==> config.mk <==
export PLATFORM = ihp-sg13g2
export DESIGN_NAME = stopwatch_ctrl
export DESIGN_NICKNAME = d
export VERILOG_FILES = /design/src/rtl/stopwatch_ctrl.sv
export SDC_FILE = /design/constraint.sdc
export NUM_CORES = 1
export LEC_CHECK = 0
export BUFFER_PORTS_ARGS = -buffer_cell sg13g2_buf_2
export CORE_MARGIN = 20
export CORE_UTILIZATION = 30
export DETAILED_ROUTE_END_ITERATION = 6
export SYNTH_ARGS = -nofsm -noshare
export SYNTH_HDL_FRONTEND = slang
export SYNTH_SLANG_ARGS = --single-unit
export TNS_END_PERCENT = 30
==> constraint.sdc <==
create_clock -name clk -period 1.4 [get_ports clk]
set_clock_uncertainty 0.1 [all_clocks]
set_input_delay 0.35 -clock clk [delete_from_list [all_inputs] [get_ports clk]]
set_output_delay 0.35 -clock clk [all_outputs]
set_load 0.02 [all_outputs]
==> src/rtl/stopwatch_ctrl.sv <==
// Stopwatch front-end: button synchronise/debounce, IDLE/RUN/PAUSE control and 1 Hz tick
// prescaler. Every output is a register.
module stopwatch_ctrl #(
  parameter int unsigned TICK_DIV        = 50_000_000,
  parameter int unsigned DEBOUNCE_CYCLES = 1_000_000
) (
  input  logic clk,
  input  logic reset,
  input  logic btn_start_stop,
  input  logic btn_mode,
  input  logic btn_plus2,
  input  logic btn_clear,
  input  logic count_zero,
  output logic start,
  output logic ups,
  output logic plus_min2,
  output logic force_reset,
  output logic running,
  output logic done
);

  localparam int unsigned PW     = $clog2(TICK_DIV);
  localparam int unsigned CW     = $clog2(DEBOUNCE_CYCLES + 1);
  localparam int unsigned NumBtn = 4;
  localparam int unsigned BtnClear = 0;
  localparam int unsigned BtnStart = 1;
  localparam int unsigned BtnPlus  = 2;
  localparam int unsigned BtnMode  = 3;

  localparam logic [PW-1:0] PresLast = PW'(TICK_DIV - 1);
  // Counter holds samples-seen-minus-one; the accepting sample is the DEBOUNCE_CYCLES-th.
  localparam logic [CW-1:0] DbLast   = CW'(DEBOUNCE_CYCLES - 1);

  typedef enum logic [1:0] {StIdle, StRun, StPause} state_e;

  // ---------------------------------------------------------------------------
  // Button path
  // ---------------------------------------------------------------------------
  logic [NumBtn-1:0]         btn_raw;
  logic [NumBtn-1:0]         sync1_q, sync2_q;
  logic [NumBtn-1:0]         level_q, level_d, level_prev_q;
  logic [NumBtn-1:0]         press_q, press_d;
  logic [NumBtn-1:0][CW-1:0] cnt_q, cnt_d;

  always_comb begin
    btn_raw           = '0;
    btn_raw[BtnClear] = btn_clear;
    btn_raw[BtnStart] = btn_start_stop;
    btn_raw[BtnPlus]  = btn_plus2;
    btn_raw[BtnMode]  = btn_mode;
  end

  always_comb begin
    level_d = level_q;
    cnt_d   = '0;
    for (int i = 0; i < NumBtn; i++) begin
      if (sync2_q[i] != level_q[i]) begin
        if (cnt_q[i] == DbLast) begin
          level_d[i] = sync2_q[i];
        end else begin
          cnt_d[i] = cnt_q[i] + 1'b1;
        end
      end
    end
    press_d = level_q & ~level_prev_q;
  end

  always_ff @(posedge clk or negedge reset) begin
    if (!reset) begin
      sync1_q      <= '0;
      sync2_q      <= '0;
      level_q      <= '0;
      level_prev_q <= '0;
      press_q      <= '0;
      cnt_q        <= '0;
    end else begin
      sync1_q      <= btn_raw;
      sync2_q      <= sync1_q;
      level_q      <= level_d;
      level_prev_q <= level_q;
      press_q      <= press_d;
      cnt_q        <= cnt_d;
    end
  end

  // ---------------------------------------------------------------------------
  // Command decode: clear > start_stop > plus2 > mode
  // ---------------------------------------------------------------------------
  logic cmd_clear, cmd_start, cmd_plus, cmd_mode;

  always_comb begin
    cmd_clear = press_q[BtnClear];
    cmd_start = press_q[BtnStart] & ~press_q[BtnClear];
    cmd_plus  = press_q[BtnPlus] & ~press_q[BtnStart] & ~press_q[BtnClear];
    cmd_mode  = press_q[BtnMode] & ~press_q[BtnPlus] & ~press_q[BtnStart] &
                ~press_q[BtnClear];
  end

  // ---------------------------------------------------------------------------
  // Control FSM and prescaler
  // ---------------------------------------------------------------------------
  state_e        state_q, state_d;
  logic [PW-1:0] presc_q, presc_d;
  logic          tick_cyc, zero_hit;
  logic          start_d, ups_d, plus_min2_d, force_reset_d, running_d, done_d;

  always_comb begin
    tick_cyc = (state_q == StRun) && (presc_q == PresLast);
    zero_hit = tick_cyc && !ups && count_zero;
  end

  always_ff @(posedge clk or negedge reset) begin
    if (!reset) begin
      state_q     <= StIdle;
      presc_q     <= '0;
      start       <= 1'b0;
      ups         <= 1'b1;
      plus_min2   <= 1'b0;
      force_reset <= 1'b0;
      running     <= 1'b0;
      done        <= 1'b0;
    end else begin
      state_q     <= state_d;
      presc_q     <= presc_d;
      start       <= start_d;
      ups         <= ups_d;
      plus_min2   <= plus_min2_d;
      force_reset <= force_reset_d;
      running     <= running_d;
      done        <= done_d;
    end
  end

  always_comb begin
    state_d = state_q;
    if (cmd_clear) begin
      state_d = StIdle;
    end else if (zero_hit) begin
      state_d = StPause;
    end else if (cmd_start) begin
      case (state_q)
        StIdle:  state_d = StRun;
        StRun:   state_d = StPause;
        StPause: state_d = StRun;
        default: state_d = StIdle;
      endcase
    end
  end

  always_comb begin
    // The tick cycle still counts as RUN time, so the prescaler wraps even when the
    // tick itself is suppressed by a down-count reaching zero.
    start_d       = tick_cyc && !zero_hit && !cmd_clear;
    done_d        = zero_hit && !cmd_clear;
    force_reset_d = cmd_clear;
    plus_min2_d   = cmd_plus && (state_q != StRun);
    ups_d         = ups ^ (cmd_mode && (state_q == StIdle));
    running_d     = (state_d == StRun);
    presc_d       = presc_q;
    if (cmd_clear || (state_q == StIdle)) begin
      presc_d = '0;
    end else if (state_q == StRun) begin
      presc_d = (presc_q == PresLast) ? '0 : presc_q + 1'b1;
    end
  end

  a_start_plus_exclusive : assert property (@(posedge clk) disable iff (!reset)
    !(start && plus_min2));
  a_running_matches_state : assert property (@(posedge clk) disable iff (!reset)
    running == (state_q == StRun));

endmodule

After elaboration in Yosys (flattened, before gate mapping)
Cells that the tools add are included.
{"block": "word_totals", "regBits": 134, "input_bits": 7, "output_inout_bits": 6, "elab_cells": 84}
{"block": "classes", "addsub": 5, "n_eq_ne": 13, "n_mux": 15, "bitwise": 12, "reduce_logical": 19}
{"cell": "two-way mux 20 bit", "n": 8}
{"cell": "adder 20 x 1 -> 20 bit, second input constant", "n": 4}
{"cell": "== test 20 bit, second input constant", "n": 4}
{"cell": "two-way mux 26 bit", "n": 3}
{"cell": "adder 26 x 1 -> 26 bit, second input constant", "n": 1}
{"cell": "== test 26 bit, second input constant", "n": 1}
{"cell": "logical AND 1 bit", "n": 8}
{"cell": "AND reduction 2 bit", "n": 4}
{"cell": "bitwise AND 1 bit", "n": 6}
{"cell": "two-way mux 2 bit", "n": 3}
{"cell": "bitwise AND 4 bit", "n": 1}
{"cell": "== test 2 x 1 -> 1 bit, second input constant", "n": 2}
{"cell": "!= test 1 bit", "n": 4}
{"cell": "inverter 4 bit", "n": 1}
{"cell": "one-hot mux 2 bit (2 select lines)", "n": 1}
{"cell": "zero test 1 bit", "n": 3}
{"cell": "inverter 1 bit", "n": 3}
{"cell": "== test 2 bit, second input constant", "n": 1}
{"cell": "zero test 2 bit", "n": 1}
{"cell": "!= test 2 x 1 -> 1 bit, second input constant", "n": 1}
{"cell": "nonzero test 2 bit", "n": 1}
{"cell": "OR reduction 2 bit", "n": 1}
{"cell": "logical OR 1 bit", "n": 1}
{"cell": "bitwise XOR 1 bit", "n": 1}

Depth between registers and ports, before layout
Gate-level depths: netlist of the first run.
{"block": "depth", "word_depth": 7, "ltp_mapped": 9, "depth_no_buf": 5}

Least setup slack after synthesis of the first run
OpenSTA, ideal clock, no wires.
{"block": "synth_path", "kind": "register -> register", "startpoint": "register presc_q[0]", "endpoint": "register presc_q[23]", "setup_ns": 0.126, "arrival_ns": 1.189, "slack_ns": -0.014, "stages_incl_launch_ff": 10, "n_path_buf": 4, "synth_period_minus_slack_ns": 1.414, "cell_sequence": "dfrbpq_1 buf_8 nand4_1 buf_4 nor4_2 nand4_1 buf_4 buf_16 nand4_1 nand3_1"}
{"block": "synth_between", "elab_chain_len": 4, "word_cells_on_any_way": 5, "classes_between": "add/sub: 1; eq/ne: 1; mux: 3"}
{"element": "from (decl)", "line": "103", "source": "logic [PW-1:0] presc_q, presc_d;"}
{"element": "from (signal assigned)", "line": "124", "source": "presc_q <= presc_d;"}
{"element": "adder 26 x 1 -> 26 bit / == test 26 bit (equally long branches)", "line": "163", "source": "presc_d = (presc_q == PresLast) ? '0 : presc_q + 1'b1;"}
{"element": "two-way mux 26 bit *", "line": "163"}
{"element": "two-way mux 26 bit *", "line": "162", "source": "end else if (state_q == StRun) begin"}
{"element": "two-way mux 26 bit *", "line": "160", "source": "if (cmd_clear || (state_q == StIdle)) begin"}
Every way passes the cells marked *; elsewhere a longest branch is shown, timed or not. The select of a mux whose other input is x is not followed.
A chain may end at the register's enable or synchronous reset.

Worst setup path in the final report of the first run
{"block": "layout_path", "startpoint": "register presc_q[12]", "endpoint": "register presc_q[13]"}
The elaborated chain is that of the path after synthesis.

==> results of run 1 <==
[power by group]
part / internal (W) / switching [W]
clock: 0.00339 / 0.00136
combinational: 0.0000543 / 0.0000917
sequential: 0.00520 / 0.0000191
total: 0.00865 / 0.00147
[metal layers]
layer | global-route usage (%) | vias to the layer above | part of all wire [%]
Metal1 | - | 2648 | -
Metal2 | 9.71 | 2139 | 54
Metal3 | 6.80 | 69 | 44
Metal4 | 0.0683 | 2 | 2.0
Metal5 | 0 | - | 0.012
[worst max-delay path, delay by kind of cell, from the launching register on]
family / cells / cell delay [ns]
and+or+nand+nor: 5 / 0.70
buffers and inverters: 2 / 0.22
DFF: 1 / 0.18
[state kept, by name, indices dropped and copies added, names as in the netlist]
signal        cells
force_reset       1
press_q           4
start             1
sync1_q           4
done              1
cnt_q            80
presc_q          26
running           1
level_prev_q      4
ups               1
level_q           4
plus_min2         1
sync2_q           4
state_q           2
[synth_stat cells (11+ instances only)]
master    count  share of area, %
and4_1       11               1.3
buf_1        32               2.0
dfrbpq_1    134                55
inv_1        30               1.4
nand2_1      34               2.1
nand3_1      54               4.1
nand4_1      52               4.8
nor2_1      105               6.4
nor3_1       13               1.0
o21ai_1      21               1.6
xnor2_1      37               4.5
xor2_1       44               5.4
[stage by stage]
step / TNS (ns) / worst slack [ns] / total power [W]
finish: 0 / 0.0639 / 0.0101
global route: -0.167 / -0.0383 / 0.0104
CTS: 0 / 0.0138 / 0.0102
detailed placement: 0 / 0.0209 / 0.00540
global placement: 0 / 0.0468 / 0.00540
floorplan: 0 / 0.00829 / 0.00531
[cells by family after synthesis]
family,count (synthesis),synth area share [%]
AOI/OAI and AO/OA,46,3.82
xor gates and xnor gates,81,9.92
buffers and inverters,72,4.87
DFF,134,55.4
muxes,4,0.612
and+or+nand+nor,326,25.4
[path summary, 6_finish.rpt]
kind,end,start
setup reg to reg,presc_q[13],presc_q[12]
hold / removal,sync2_q[3],sync1_q[3]
min in group asynchronous,presc_q[7],reset
setup / recovery,presc_q[13],presc_q[12]
hold reg to reg,sync2_q[3],sync1_q[3]
max in group asynchronous,cnt_q[8],reset
[repair_timing]
action,CTS,global route
gates cloned,0,0
setup buffers,0,12
hold buffers,4,0
setup endpoints to repair,1,37
hold endpoints to repair,4,0
pin swaps,1,13
gates resized for setup,0,14
[cell type report]
class / instances / share of cell area (%)
multi-input combinational: 457 / 33.7
clock inverter: 6 / 0.232
inverter: 30 / 1.16
clock buffer: 49 / 10.7
timing repair buffer: 122 / 7.51
sequential: 134 / 46.7
==> impl_metrics.csv, run 1 <==
group,metric,value,unit
status,status,"finished, violations left",
status,violations,"fanout limit",
floorplan,boundaryPins,13,
clock_network,clk_pin_slew_worst_paths,0.03,ns
grt,antenna_found_initial,0,
grt,grt_pass1_wl,28500,µm
grt,gr-total-overflow,0,
layout,insertedDiodeCount,0,
logic_synthesis,ys_seq_area_share,55.4,%
drt,final_antenna_net_count,0,
setup_path,path_cells,"nand4_1 -> nor4_2 -> nand4_1 -> buf_4 -> buf_8 -> nand4_1 -> nand3_1",
floorplan,die_h,239,µm
clock_network,clock_latency,0.37,ns
timing,fin_crit,1.34,ns
logic_synthesis,netlist_area,11900,µm²
clock_network,clock_sinks,134,
floorplan,tap_cells,0,
power,leakage,1590,nW
timing,whs,0.0918,ns
worst_hold_path,min_path_type,"flop to flop",
placement,io_buffer_count,12,
timing,rsz0062_at_grt,"true",
layout,final_cell_mix,"dfrbpq_1, nor2_1, buf_1, nand3_1, nand4_1",
placement,dp_cells,727,
timing,finalHoldViolations,0,
clock_network,clockBufferDepth,3,
logic_synthesis,avgSynthCellArea,17.9,µm²
setup_path,path_max_fanout,7,
power,power.density,720,nW/µm²
setup_path,start_kind,"flop",
logic_synthesis,synthFlopType,"dfrbpq_1",
layout,nNetsFinal,801,
drt,drc,0,
flow_run,maxCapViolations,0,
placement,place_area,12300,µm²
layout,regArea,6570,µm²
setup_path,cp.required,1.53,ns
placement,place_congestion,0.490,
timing,drv_fanout,1,
timing,fmax,748,MHz
layout,multi_input_area,4740,µm²
setup_path,crit_slowest_cell,"nor4_2",
logic_synthesis,synth-seq-cells,134,
floorplan,fp.dieW,239,µm
clock_network,cts_buffers,49,
floorplan,fp.coreArea,38200,µm²
logic_synthesis,yosysUniqueCellTypes,31,
drt,drt_iter0_drc,166,
setup_path,regToRegSetupSlack,0.06,ns
drt,routed_via_density,6.09,
floorplan,die_area,57000,µm²
power,vdd_ir_drop_max,19.4,mV
setup_path,cp.arrival,1.47,ns
timing,finalSetupViolCount,0,
placement,dp_hpwl,12000,µm
setup_path,cp-end-kind,"flop",
setup_path,worst_path_most_repeated_cell,"nand4_1",
floorplan,start_util,31.0,%
drt,wl_per_cell,21.7,µm
logic_synthesis,ys_warn_count,1,
layout,fin_area,14100,µm²
clock_network,cts_root_buf,"buf_8",
timing,period_share,95.4,%
logic_synthesis,syn_inst,663,
drt,finalWirelength,17300,µm
grt,grt_pass1_vias,4849,
drt,wl_metal4,350,µm
timing,worst_pin_slew,0.317,ns
setup_path,worst-r2r-cell-count,7,
setup_path,crit_type,"flop to flop",
setup_path,slowest_delay,0.21,ns
timing,max_slew_margin,87.4,%
clock_network,cts_tree,"done",
drt,vias,4858,
layout,drive_above_1_share,11.7,%
layout,final_common_cell,"dfrbpq_1",
layout,final_cells,798,
drt,dr.pass1.iters,4,
timing,report.final.slew_viol_count,0,
layout,fillerInstances,2368,
floorplan,num_rows,51,
logic_synthesis,syn-num-nets,670,
clock_network,htree_levels,5,
worst_hold_path,worstHoldPathCells,0,
drt,wl_metal2,9310,µm
layout,final_util,36.8,%
drt,wl_metal3,7660,µm
grt,grt_start_max_net_pins,17,
layout,layout-area-overhead-vs-synth,18.6,%
grt,track_usage,4.07,%
(Power assumes the default switching activity.)
==> run 2, diff against run 1 <==
- CORE_ASPECT_RATIO: unset -> 0.8
==> impl_metrics.csv, run 2 (synthesis results as in run 1) <==
group,metric,value,unit
timing,fin_crit,1.35,ns
layout,drive_above_1_share,12.6,%
timing,drv_fanout,1,
setup_path,cp-end-kind,"flop",
timing,whs,0.0907,ns
drt,vias,4925,
setup_path,start_kind,"flop",
placement,dp_hpwl,12000,µm
drt,final_antenna_net_count,0,
grt,grt_pass1_wl,29400,µm
layout,insertedDiodeCount,0,
power,p_seq_share,51.4,%
layout,largestRegisters,"cnt_q x80, presc_q x26",
timing,finalSetupViolCount,0,
setup_path,critPathBufInv,2,
timing,worst_pin_slew,0.295,ns
clock_network,cts_root_buf,"buf_8",
grt,antenna_found_initial,0,
floorplan,boundaryPins,13,
setup_path,cp.arrival,1.48,ns
setup_path,crit_slowest_cell,"dfrbpq_1",
power,power.density,724,nW/µm²
floorplan,die_area,57100,µm²
layout,nNetsFinal,795,
grt,gr-total-overflow,0,
floorplan,fp.dieW,262,µm
power,vdd_ir_drop_max,13.6,mV
layout,largest_reg_flops,80,
timing,rsz0062_at_grt,"true",
setup_path,cp.required,1.53,ns
power,swShare,14.9,%
timing,fmax,740,MHz
placement,io_buffer_count,12,
drt,drc,0,
drt,finalWirelength,17500,µm
clock_network,cts_buffers,49,
layout,final_common_cell,"dfrbpq_1",
setup_path,path_cells,"nand4_1 -> buf_2 -> nor4_2 -> buf_2 -> and3_1 -> nand4_1 -> a22oi_1",
worst_hold_path,min_path_type,"flop to flop",
clock_network,clockBufferDepth,3,
setup_path,path_delay_family,"simple AND/OR/NAND/NOR gates",
setup_path,slowest_delay,0.18,ns
flow_run,maxCapViolations,0,
floorplan,tap_cells,0,
clock_network,clk_pin_slew_worst_paths,0.02,ns
drt,wl_metal4,167,µm
layout,final_util,36.4,%
status,status,"finished, violations left",
drt,wl_metal2,9020,µm
clock_network,htree_levels,5,
layout,top_register,"cnt_q",
power,leakage,1620,nW
floorplan,num_rows,46,
setup_path,path_max_fanout,8,
grt,grt_start_max_net_pins,17,
timing,max_slew_margin,88.2,%
power,combPwrFrac,1.5,%
layout,final_cell_mix,"dfrbpq_1, nor2_1, buf_1, nand3_1, nand4_1",
power,clockPowerShare,47.2,%
timing,report.final.slew_viol_count,0,
timing,period_share,96.5,%
clock_network,clock_latency,0.36,ns
setup_path,crit_type,"flop to flop",
clock_network,clock_sinks,134,
drt,wl_metal3,8320,µm
power,p_int,0.00865,W
drt,drt_iter0_drc,174,
status,violations,"fanout limit",
drt,dr.pass1.iters,4,
floorplan,fp.coreArea,38600,µm²
grt,track_usage,4.15,%
drt,routed_via_density,6.22,
power,power.net_switching,0.00152,W
floorplan,start_util,30.7,%
floorplan,die_h,218,µm
timing,tns,0,ns
drt,wl_per_cell,22.1,µm
grt,grt_pass1_vias,5124,
placement,place_congestion,0.469,
timing,finalHoldViolations,0,
timing,finalWorstSetupSlack,0.0491,ns
layout,layout-area-overhead-vs-synth,18.5,%
clock_network,cts_tree,"done",
placement,place_ws,0.0368,ns
[run 2: cell types whose count changed in the layout (fill, tap and decap cells not counted), sizes merged]
cell  change
buf       -6
[run 2: power by group through the flow]
stage	registers [W]	clock network [W]	logic (W)
2_1_floorplan	0.00526	0	0.0000487
5_1_grt	0.00522	0.00506	0.000166
4_1_cts	0.00522	0.00486	0.000150
3_5_place_dp	0.00526	0	0.000142
6_report	0.00522	0.00480	0.000148
3_3_place_gp	0.00526	0	0.000141
[run 2: path summary, 6_finish.rpt]
kind | from | end | slack (ns) | depth (start not counted)
worst max-delay path | presc_q[3] | presc_q[25] | 0.05 | 7
worst min-delay path | sync1_q[3] | sync2_q[3] | 0.09 | 0
worst max register to register | presc_q[3] | presc_q[25] | 0.05 | 7
worst min register to register | sync1_q[3] | sync2_q[3] | 0.09 | 0
max in group asynchronous | reset | start | 0.64 | 3
min in group asynchronous | reset | cnt_q[64] | 0.26 | 2
[run 2: worst register-to-register path, stage by stage (launching register included)]
cell and delay, ns:
dfrbpq_1 0.18, nand4_1 0.11, buf_2 0.13, nor4_2 0.14, buf_2 0.16, and3_1 0.16
nand4_1 0.12, a22oi_1 0.11
[run 2: area by class of cell]
| cell class | count | area [µm²] |
|---|---|---|
| inverter | 30 | 163 |
| clock buffer | 49 | 1500 |
| clock inverter | 6 | 32.7 |
| multi-input combinational | 457 | 4760 |
| sequential | 134 | 6570 |
| timing repair buffer | 116 | 1010 |
| fill | 2381 | 24500 |
[run 2: metal layers]
metal / part of all wire (%) / GRT usage, %
Metal2: 52 / 9.14
Metal3: 48 / 7.57
Metal4: 0.95 / 0
Metal5: 0 / 0
[run 2: through the flow]
| stage | instance area (µm²) | cells | total power [W] |
|---|---|---|---|
| 6_report | 14000 | 792 | 0.0102 |
| 5_1_grt | 14000 | 792 | 0.0104 |
| 4_1_cts | 13900 | 788 | 0.0102 |
| 3_5_place_dp | 12300 | 729 | 0.00540 |
| 3_3_place_gp | 12300 | 729 | 0.00540 |
| 2_1_floorplan | 11900 | 663 | 0.00531 |
[run 2: what timing repair did]
item | in CTS | in global routing
endpoints found under the hold margin | 4 | 0
setup buffers | 0 | 4
hold buffers | 4 | 0
resized for setup | 0 | 17
endpoints found under the setup margin | 0 | 42
